==> config.mk <==
export PLATFORM = asap7
export DESIGN_NAME = regfile_read_arbiter
export DESIGN_NICKNAME = d
export VERILOG_FILES = /design/src/rtl/regfile_arb_pkg.sv /design/src/rtl/regfile_read_arbiter_rr_arbiter.sv /design/src/rtl/regfile_read_arbiter.sv
export SDC_FILE = /design/constraint.sdc
export NUM_CORES = 1
export LEC_CHECK = 0
export BUFFER_PORTS_ARGS = -buffer_cell BUFx2_ASAP7_75t_R
export CORE_MARGIN = 1.2
export CORE_UTILIZATION = 35
export CORNER = BC
export CTS_CLUSTER_DIAMETER = 20
export CTS_CLUSTER_SIZE = 28
export DETAILED_ROUTE_END_ITERATION = 10
export PLACE_DENSITY = 0.65
export SLEW_MARGIN = 40
export SYNTH_ARGS = -nofsm -noshare
export SYNTH_HDL_FRONTEND = slang
export SYNTH_SLANG_ARGS = --single-unit
==> constraint.sdc <==
# times in ps, capacitances in fF
create_clock -name clk -period 370 [get_ports clk]
set_input_delay 18.5 -clock clk [delete_from_list [all_inputs] [get_ports clk]]
set_output_delay 18.5 -clock clk [all_outputs]
set_load 5 [all_outputs]
==> src/rtl/regfile_arb_pkg.sv <==
// regfile_arb_pkg
//   Shared constants and types for the register-file read-port arbiter.
//   REG_W / REG_ADDR_W / NUM_REGS describe the 32 x 32-bit register file.
//   ZERO_REG is the hard-wired zero register: reads of it always return 0.
package regfile_arb_pkg;

  localparam int REG_W      = 32;
  localparam int REG_ADDR_W = 5;
  localparam int NUM_REGS   = 32;

  typedef logic [REG_ADDR_W-1:0] reg_addr_t;
  typedef logic [REG_W-1:0]      reg_word_t;

  localparam reg_addr_t ZERO_REG = 5'd31;

  function automatic logic is_zero_reg(input reg_addr_t a);
    return (a == ZERO_REG);
  endfunction

endpackage

==> src/rtl/regfile_read_arbiter_rr_arbiter.sv <==
// rr_arbiter
//   Combinational round-robin arbiter. The requester at index ptr has the
//   highest priority, then ptr+1, ... wrapping modulo NREQ.
//   Ports:
//     req   [NREQ-1:0]  in   request vector
//     ptr   [PTR_W-1:0] in   index of the highest-priority requester
//     grant [NREQ-1:0]  out  one-hot grant, zero when req is zero
module rr_arbiter #(
  parameter  int NREQ  = 4,
  localparam int PTR_W = $clog2(NREQ)
) (
  input  logic [NREQ-1:0]  req,
  input  logic [PTR_W-1:0] ptr,
  output logic [NREQ-1:0]  grant
);

  // Rotate the request vector so bit 0 is the requester at ptr, isolate the
  // lowest set bit, then rotate back. The doubled vectors make the rotations
  // plain shifts.
  logic [2*NREQ-1:0] w_req_dbl;
  logic [2*NREQ-1:0] w_req_shr;
  logic [NREQ-1:0]   w_req_rot;
  logic [NREQ-1:0]   w_pick_rot;
  logic [2*NREQ-1:0] w_pick_dbl;
  logic [2*NREQ-1:0] w_pick_shl;

  assign w_req_dbl  = {req, req};
  assign w_req_shr  = w_req_dbl >> ptr;
  assign w_req_rot  = w_req_shr[NREQ-1:0];
  assign w_pick_rot = w_req_rot & (~w_req_rot + NREQ'(1));
  assign w_pick_dbl = {w_pick_rot, w_pick_rot};
  assign w_pick_shl = w_pick_dbl << ptr;
  assign grant      = w_pick_shl[2*NREQ-1:NREQ];

endmodule

==> src/rtl/regfile_read_arbiter.sv <==
// regfile_read_arbiter
//   Shares the single register-file read port between NREQ requesters.
//   Stage A grants one requester per cycle (round robin), stage S holds the
//   registered read select, stage R holds the captured word and owner ID.
//   A request accepted in cycle t is presented on rd_sel during t+1 and its
//   response is valid in t+2.
//   Optional feature macro: RFARB_WR_BYPASS_EN -- when defined, a write to
//   the register being read in stage S is forwarded into the response.
//   Ports:
//     clk, reset              clock, asynchronous active-high reset
//     req_valid/req_ready     per-requester handshake (req_ready one-hot/zero)
//     req_addr                per-requester register number
//     rd_sel / rd_data        shared read-mux select and returned word
//     wr_en/wr_addr/wr_data   register-file write port (bypass source)
//     resp_valid/resp_ready   response handshake
//     resp_id / resp_data     owner requester and read result
module regfile_read_arbiter
  import regfile_arb_pkg::*;
#(
  parameter int NREQ = 4,
  parameter int ID_W = 2
) (
  input  logic                  clk,
  input  logic                  reset,
  input  logic [NREQ-1:0]       req_valid,
  input  reg_addr_t [NREQ-1:0]  req_addr,
  output logic [NREQ-1:0]       req_ready,
  output reg_addr_t             rd_sel,
  input  reg_word_t             rd_data,
  input  logic                  wr_en,
  input  reg_addr_t             wr_addr,
  input  reg_word_t             wr_data,
  output logic                  resp_valid,
  input  logic                  resp_ready,
  output logic [ID_W-1:0]       resp_id,
  output reg_word_t             resp_data
);

  logic [ID_W-1:0] r_ptr;
  reg_addr_t       r_rd_sel_p1;
  logic            r_vld_p1;
  logic [ID_W-1:0] r_id_p1;
  logic            r_vld_p2;
  logic [ID_W-1:0] r_id_p2;
  reg_word_t       r_data_p2;

  logic [NREQ-1:0] w_grant;
  logic [ID_W-1:0] w_gid;
  logic [ID_W-1:0] w_ptr_nxt;
  logic            w_stall;
  logic            w_hs;
  reg_word_t       w_cap;

  // Stage A: combinational arbitration
  rr_arbiter #(.NREQ(NREQ)) u_rr_arbiter (
    .req   (req_valid),
    .ptr   (r_ptr),
    .grant (w_grant)
  );

  // A full S entry that cannot drain into a blocked R freezes the pipeline.
  assign w_stall   = r_vld_p2 & ~resp_ready & r_vld_p1;
  assign req_ready = (reset || w_stall) ? '0 : w_grant;
  assign w_hs      = ~reset & ~w_stall & (|w_grant);

  always_comb begin
    w_gid = '0;
    for (int i = 0; i < NREQ; i++) begin
      if (w_grant[i]) w_gid = ID_W'(i);
    end
  end

  assign w_ptr_nxt = (w_gid == ID_W'(NREQ - 1)) ? '0 : w_gid + ID_W'(1);

  // Word captured at the end of stage S. It is re-evaluated every cycle an
  // entry is held, so the value taken when S finally advances reflects the
  // latest write.
  always_comb begin
    w_cap = rd_data;
`ifdef RFARB_WR_BYPASS_EN
    if (wr_en && (wr_addr == r_rd_sel_p1)) w_cap = wr_data;
`endif
    if (is_zero_reg(r_rd_sel_p1)) w_cap = '0;
  end

`ifndef RFARB_WR_BYPASS_EN
  logic w_unused_wr;
  assign w_unused_wr = ^{wr_en, wr_addr, wr_data};
`endif

  always_ff @(posedge clk or posedge reset) begin
    if (reset) begin
      r_ptr       <= '0;
      r_rd_sel_p1 <= '0;
      r_vld_p1    <= 1'b0;
      r_id_p1     <= '0;
      r_vld_p2    <= 1'b0;
      r_id_p2     <= '0;
      r_data_p2   <= '0;
    end else if (!w_stall) begin
      // Stage S: registered select and owner
      if (w_hs) begin
        r_vld_p1    <= 1'b1;
        r_rd_sel_p1 <= req_addr[w_gid];
        r_id_p1     <= w_gid;
        r_ptr       <= w_ptr_nxt;
      end else begin
        r_vld_p1    <= 1'b0;
      end
      // Stage R: response registers
      if (r_vld_p1) begin
        r_vld_p2  <= 1'b1;
        r_id_p2   <= r_id_p1;
        r_data_p2 <= w_cap;
      end else if (resp_ready) begin
        r_vld_p2  <= 1'b0;
      end
    end
  end

  assign rd_sel     = r_rd_sel_p1;
  assign resp_valid = r_vld_p2;
  assign resp_id    = r_id_p2;
  assign resp_data  = r_data_p2;

endmodule

==> results of run 1 <==
## area by class of cell
cell class                      count  area (um^2)  area share, %
Multi-Input combinational cell    113        12.60          25.62
Inverter                           52        2.347          4.773
Timing Repair Buffer              168        12.26          24.93
Sequential cell                    45        17.06          34.69
Tap cell                           70        2.041          4.151
Clock buffer                        8       0.9040          1.838
Tie cell                           45        1.968          4.002
## timing repair
item / CTS / global route
resized for setup: 0 / 0
hold buffers: 65 / 0
hold endpoints to repair: 45 / 0
## where the power goes
group	switching (W)	internal, W
logic	0.000236	0.000170
registers	0.0000292	0.000257
clock network	0.0000574	0.0000583
## per-layer routing
metal | GRT usage, % | up-vias | routed length, um
M7 | 0 | - | 0
M6 | 0 | 0 | 0
M5 | 2.384 | 0 | 46
M4 | 2.421 | 57 | 85
M3 | 12.70 | 205 | 364
M2 | 15.55 | 1561 | 320
M1 | - | 1124 | -
## state kept, by name, summed over array words and instances (netlist names)
name,flops
resp_data,32
rd_sel,5
r_id_p1,2
r_ptr,2
resp_id,2
r_vld_p1,1
resp_valid,1
## tightest hold or removal path, stage by stage
cell    delay, ps
BUFx2          11
NOR2x2         10
AO21x1         16
## layout by cell type (no fill, tap or decap), drive strengths merged, types with 3 or more instances in the layout
cell       count
OA211          7
AO221         10
AO21           9
NOR2           4
AO22          33
OA21          10
AND2          14
OR2            5
NAND2          6
BUF          176
INV           52
AO32           3
TIEHI         45
DFFASRHQN     45
AND3           6
## metrics by stage
| stage | total power [W] | setup slack [ps] | util, % | area (um^2) |
|---|---|---|---|---|
| detailed placement | 0.0006824 | 151.2 | 47.93 | 43.54 |
| global placement | 0.0006804 | 150.1 | 47.93 | 43.54 |
| finish | 0.0008077 | 108.3 | 54.14 | 49.18 |
| global route | 0.0008358 | 96.04 | 54.14 | 49.18 |
| CTS | 0.0008100 | 107.3 | 54.14 | 49.18 |
| floorplan | 0.0005889 | 163.9 | - | 34.86 |
## cells by family (layout without fill, tap and decap cells)
group           Yosys count  in the layout  synth area share, %
buf+inv                  62            228                9.827
simple gates             38             38                10.49
compound gates           75             75                27.76
other cells               1             45               0.1328
flops                    45             45                51.79
## worst paths after layout
| path | startpoint | slack (ps) | endpoint |
|---|---|---|---|
| min reg2reg | r_id_p1[0] | 47 | r_id_p1[0] |
| max in group asynchronous | reset | 290 | resp_data[31] |
| max | r_ptr[1] | 108 | req_ready[1] |
| min in group asynchronous | reset | 8 | r_ptr[1] |
| min | resp_ready | 2 | r_vld_p1 |
| max reg2reg | r_ptr[1] | 146 | rd_sel[4] |
==> results.sh, run 1 <==
export IMPL_netlist_top_cells_count="50 x INVx1, 45 x DFFASRHQNx1, 33 x AO22x1"
export IMPL_synth_cell_type_count=25
export IMPL_setup_viol=0
export IMPL_synthArstFlopShare_pct=100.0
export IMPL_synthTopCellsByArea="DFFASRHQNx1 52%, AO22x1 13%, INVx1 6.6%"
export IMPL_vias=2947
export IMPL_relSlewSlack_pct=72.50
export IMPL_postSynthCellCount=221
export IMPL_finalSetupTns_ps=0
export IMPL_yosysWarnings=1
export IMPL_cts_root_buf="BUFx2"
export IMPL_placed_cells=428
export IMPL_fin_crit_sh_pct=70.73
export IMPL_clockBufferDepth=2
export IMPL_drt_pass1_iter_count=4
export IMPL_hold_depth=3
export IMPL_cp_buffers_inverters=1
export IMPL_grt_max_degree=33
export IMPL_r2r_worst_path_cells=6
export IMPL_crit_family="simple AND/OR/NAND/NOR gates"
export IMPL_crit_required_ps=352
export IMPL_p_leak_nw=21.39
export IMPL_maxSlewViolCount=0
export IMPL_grtUsageTotal_pct=6.725
export IMPL_slowest_delay_ps=66
export IMPL_startpoint_type="register"
export IMPL_crit_arrival_ps=243
export IMPL_clk_pin_slew_ps=28
export IMPL_rsz0062_at_grt="no"
export IMPL_yosys_area_top_type="DFFASRHQNx1"
export IMPL_grt_pass1_vias=2766
export IMPL_synth_cell_area_um2=32.94
export IMPL_wl_per_cell_um=1.633
export IMPL_layout_drive_gt1_share_pct=50.12
export IMPL_hold_violations=0
export IMPL_start_util_pct=36.26
export IMPL_ys_ff_latch=45
export IMPL_route_detailed_drc=0
export IMPL_tightest_slew_ps=88.01
export IMPL_p_per_area_mw_per_mm2=16420
export IMPL_grt_overflow_total=0
export IMPL_netlist_area_leader_share_pct=51.79
export IMPL_syn2layout_area_growth_pct=49.31
export IMPL_fillerInstances=479
export IMPL_via_per_inst=5.882
export IMPL_ant_nets=0
export IMPL_dieHeight_um=12.10
export IMPL_antenna_cells=0
export IMPL_core_rowCount=35
export IMPL_nets=527
export IMPL_cp_depth=6
export IMPL_fp_coreArea_um2=90.83
export IMPL_fin_cells=501
export IMPL_ios=141
export IMPL_routabilityCongestion=0.5229
export IMPL_hpwlAfterDp_um=583
export IMPL_clock_sinks=45
export IMPL_dieWidth_um=12.10
export IMPL_ys_seq_area_share_pct=51.79
export IMPL_finalClockSkew_ps=3.031
export IMPL_clk_latency_ps=39
export IMPL_timing_fmax_mhz=3821
export IMPL_min_period_ps=261.7
export IMPL_synth_area_per_cell_um2=0.1490
export IMPL_end_kind="output pin"
export IMPL_path_class="register to output pin"
export IMPL_status="completed"
export IMPL_ir_drop_v=0.004020
export IMPL_cts_buffers=5
export IMPL_yosysMostFrequentCell="INVx1"
export IMPL_ctsHtreeMaxLevel=2
export IMPL_crit_path_top_delay_cell="DFFASRHQNx1"
export IMPL_grt_pass1_wl_mm=1.307
export IMPL_timing_hold_ws_ps=2.133
export IMPL_critPathMaxFanout=13
export IMPL_ys_flop_type="DFFASRHQNx1"
export IMPL_dieArea_um2=146.4
export IMPL_routed_wl_um=818
export IMPL_hold_path_class="input port to register"
export IMPL_drt_iter0_markers=46
export IMPL_port_buffers=102
export IMPL_post_cts_setup_buffer_count=0
export IMPL_worstPathCellList="AND2x2 -> AO21x1 -> NAND2x1 -> AND3x1 -> OA21x2 -> BUFx2"
export IMPL_cts_tree="done"
export IMPL_drv_cap=0
(Power assumes the default switching activity.)
==> run 2, diff against run 1 <==
==> constraint.sdc (replaced) <==
# times in ps, capacitances in fF
create_clock -name clk -period 270 [get_ports clk]
set_input_delay 13.5 -clock clk [delete_from_list [all_inputs] [get_ports clk]]
set_output_delay 13.5 -clock clk [all_outputs]
set_load 5 [all_outputs]
==> results.sh, run 2 (synthesis gave the netlist of run 1 again) <==
export IMPL_largest_register_ffs=32
export IMPL_hold_path_class="input port to async pin"
export IMPL_routed_wl_um=828
export IMPL_drt_iter0_markers=83
export IMPL_layout_cells_most_common="BUFx2"
export IMPL_crit_required_ps=257
export IMPL_path_class="register to output pin"
export IMPL_r2r_end="rd_sel[4]"
export IMPL_via_per_inst=5.855
export IMPL_clk_latency_ps=41
export IMPL_startpoint_type="register"
export IMPL_grt_max_degree=33
export IMPL_crit_path_top_delay_cell="DFFASRHQNx1"
export IMPL_min_period_ps=258.5
export IMPL_fin_cells=502
export IMPL_worstPathCellList="AND2x2 -> AO21x1 -> NAND2x1 -> AND3x1 -> OA21x2 -> BUFx2"
export IMPL_ir_drop_v=0.005130
export IMPL_dieWidth_um=12.10
export IMPL_p_per_area_mw_per_mm2=22130
export IMPL_route_detailed_drc=0
export IMPL_reg2reg_setup_slack_ps=44
export IMPL_post_cts_setup_buffer_count=0
export IMPL_dieArea_um2=146.4
export IMPL_crit_arrival_ps=245
export IMPL_finalClockSkew_ps=3.594
export IMPL_fp_coreArea_um2=90.83
export IMPL_nets=528
export IMPL_drt_pass1_iter_count=3
export IMPL_grt_pass1_vias=2804
export IMPL_maxSlewViolCount=0
export IMPL_stdcell_area_um2=49.09
export IMPL_core_rowCount=35
export IMPL_drv_cap=0
export IMPL_r2r_start="r_ptr[1]"
export IMPL_grt_pass1_wl_mm=1.337
export IMPL_cp_buffers_inverters=1
export IMPL_slowest_delay_ps=67
export IMPL_status="completed"
export IMPL_finalSetupTns_ps=0
export IMPL_clk_pin_slew_ps=31
export IMPL_dieHeight_um=12.10
export IMPL_antenna_cells=0
export IMPL_cts_tree="done"
export IMPL_grt_overflow_total=0
export IMPL_clockBufferDepth=2
export IMPL_layout_drive_gt1_share_pct=50.23
export IMPL_mostFrequentLayoutCells="173 x BUFx2, 50 x INVx1, 45 x DFFASRHQNx1, 45 x TIEHIx1, 33 x AO22x1"
export IMPL_port_buffers=102
export IMPL_cts_root_buf="BUFx2"
export IMPL_hpwlAfterDp_um=588.5
export IMPL_ios=141
export IMPL_clock_sinks=45
export IMPL_crit_family="simple AND/OR/NAND/NOR gates"
export IMPL_rsz0062_at_grt="no"
export IMPL_critPathMaxFanout=13
export IMPL_setup_viol=0
export IMPL_ant_nets=0
export IMPL_routabilityCongestion=0.5184
export IMPL_r2r_worst_path_cells=6
export IMPL_relSlewSlack_pct=71.10
export IMPL_p_leak_nw=21.26
export IMPL_wl_per_cell_um=1.649
export IMPL_tightest_slew_ps=92.48
export IMPL_start_util_pct=36.26
export IMPL_ctsResizeCount=0
export IMPL_hold_violations=0
export IMPL_fin_crit_sh_pct=95.75
export IMPL_ctsHtreeMaxLevel=2
export IMPL_grtUsageTotal_pct=6.850
export IMPL_timing_fmax_mhz=3868
export IMPL_placed_cell_area_um2=43.54
export IMPL_placed_cells=428
export IMPL_end_kind="output pin"
export IMPL_vias=2939
export IMPL_cts_buffers=5
export IMPL_syn2layout_area_growth_pct=49.05
==> run 2: cell count changes in the layout (fill, tap and decap cells not counted), sizes merged <==
cell	before	now
INV	52	54
BUF	176	175
==> run 2: routing by layer <==
metal	track usage, %	wire [um]	vias up
M7	0	0	-
M6	0	0	0
M5	2.578	46	0
M4	2.286	79	54
M3	12.60	367	192
M2	16.26	335	1567
M1	-	-	1126
==> run 2: power by group <==
part | switching, W | internal, W | total [W]
clock | 0.0000824 | 0.0000547 | 0.000137
sequential | 0.0000400 | 0.000352 | 0.000392
combinational | 0.000324 | 0.000233 | 0.000557
total | 0.000446 | 0.000640 | 0.00109
==> run 2: worst min-delay path: stages <==
cell and delay [ps]:
BUFx2 10, BUFx2 14, INVx1 36
==> run 2: stage by stage <==
stage	util [%]	hold slack, ps	power, W	worst slack [ps]
floorplan	-	15.45	0.0008070	63.89
global placement	47.93	26.93	0.0009324	50.29
detailed placement	47.93	27.29	0.0009355	50.33
CTS	54.04	2.428	0.001091	9.881
global route	54.04	1.861	0.001126	1.182
finish	54.04	1.146	0.001086	11.49
==> run 2: what timing repair did <==
| item | CTS | global route |
|---|---|---|
| hold endpoints to repair | 48 | 0 |
| endpoints found under the setup margin | 0 | 0 |
| hold buffers | 66 | 0 |
==> run 2: cell type report <==
type,instances,area (um^2)
multi-input combinational,113,12.60
clock buffer,6,0.5978
tap,70,2.041
sequential,45,17.06
clock inverter,2,0.1458
tie,45,1.968
timing repair buffer,169,12.33
inverter,52,2.347
fill,467,41.74
==> run 2: worst max-delay path by stage <==
stage | from | end | cells past startpoint
4_1_cts | r_ptr[1] | req_ready[1] | 6
2_1_floorplan | r_ptr[1] | r_ptr[1] | 7
3_3_place_gp | r_ptr[1] | rd_sel[4] | 6
5_1_grt | r_ptr[1] | req_ready[1] | 6
3_5_place_dp | r_ptr[1] | rd_sel[4] | 6
6_report | r_ptr[1] | req_ready[1] | 6
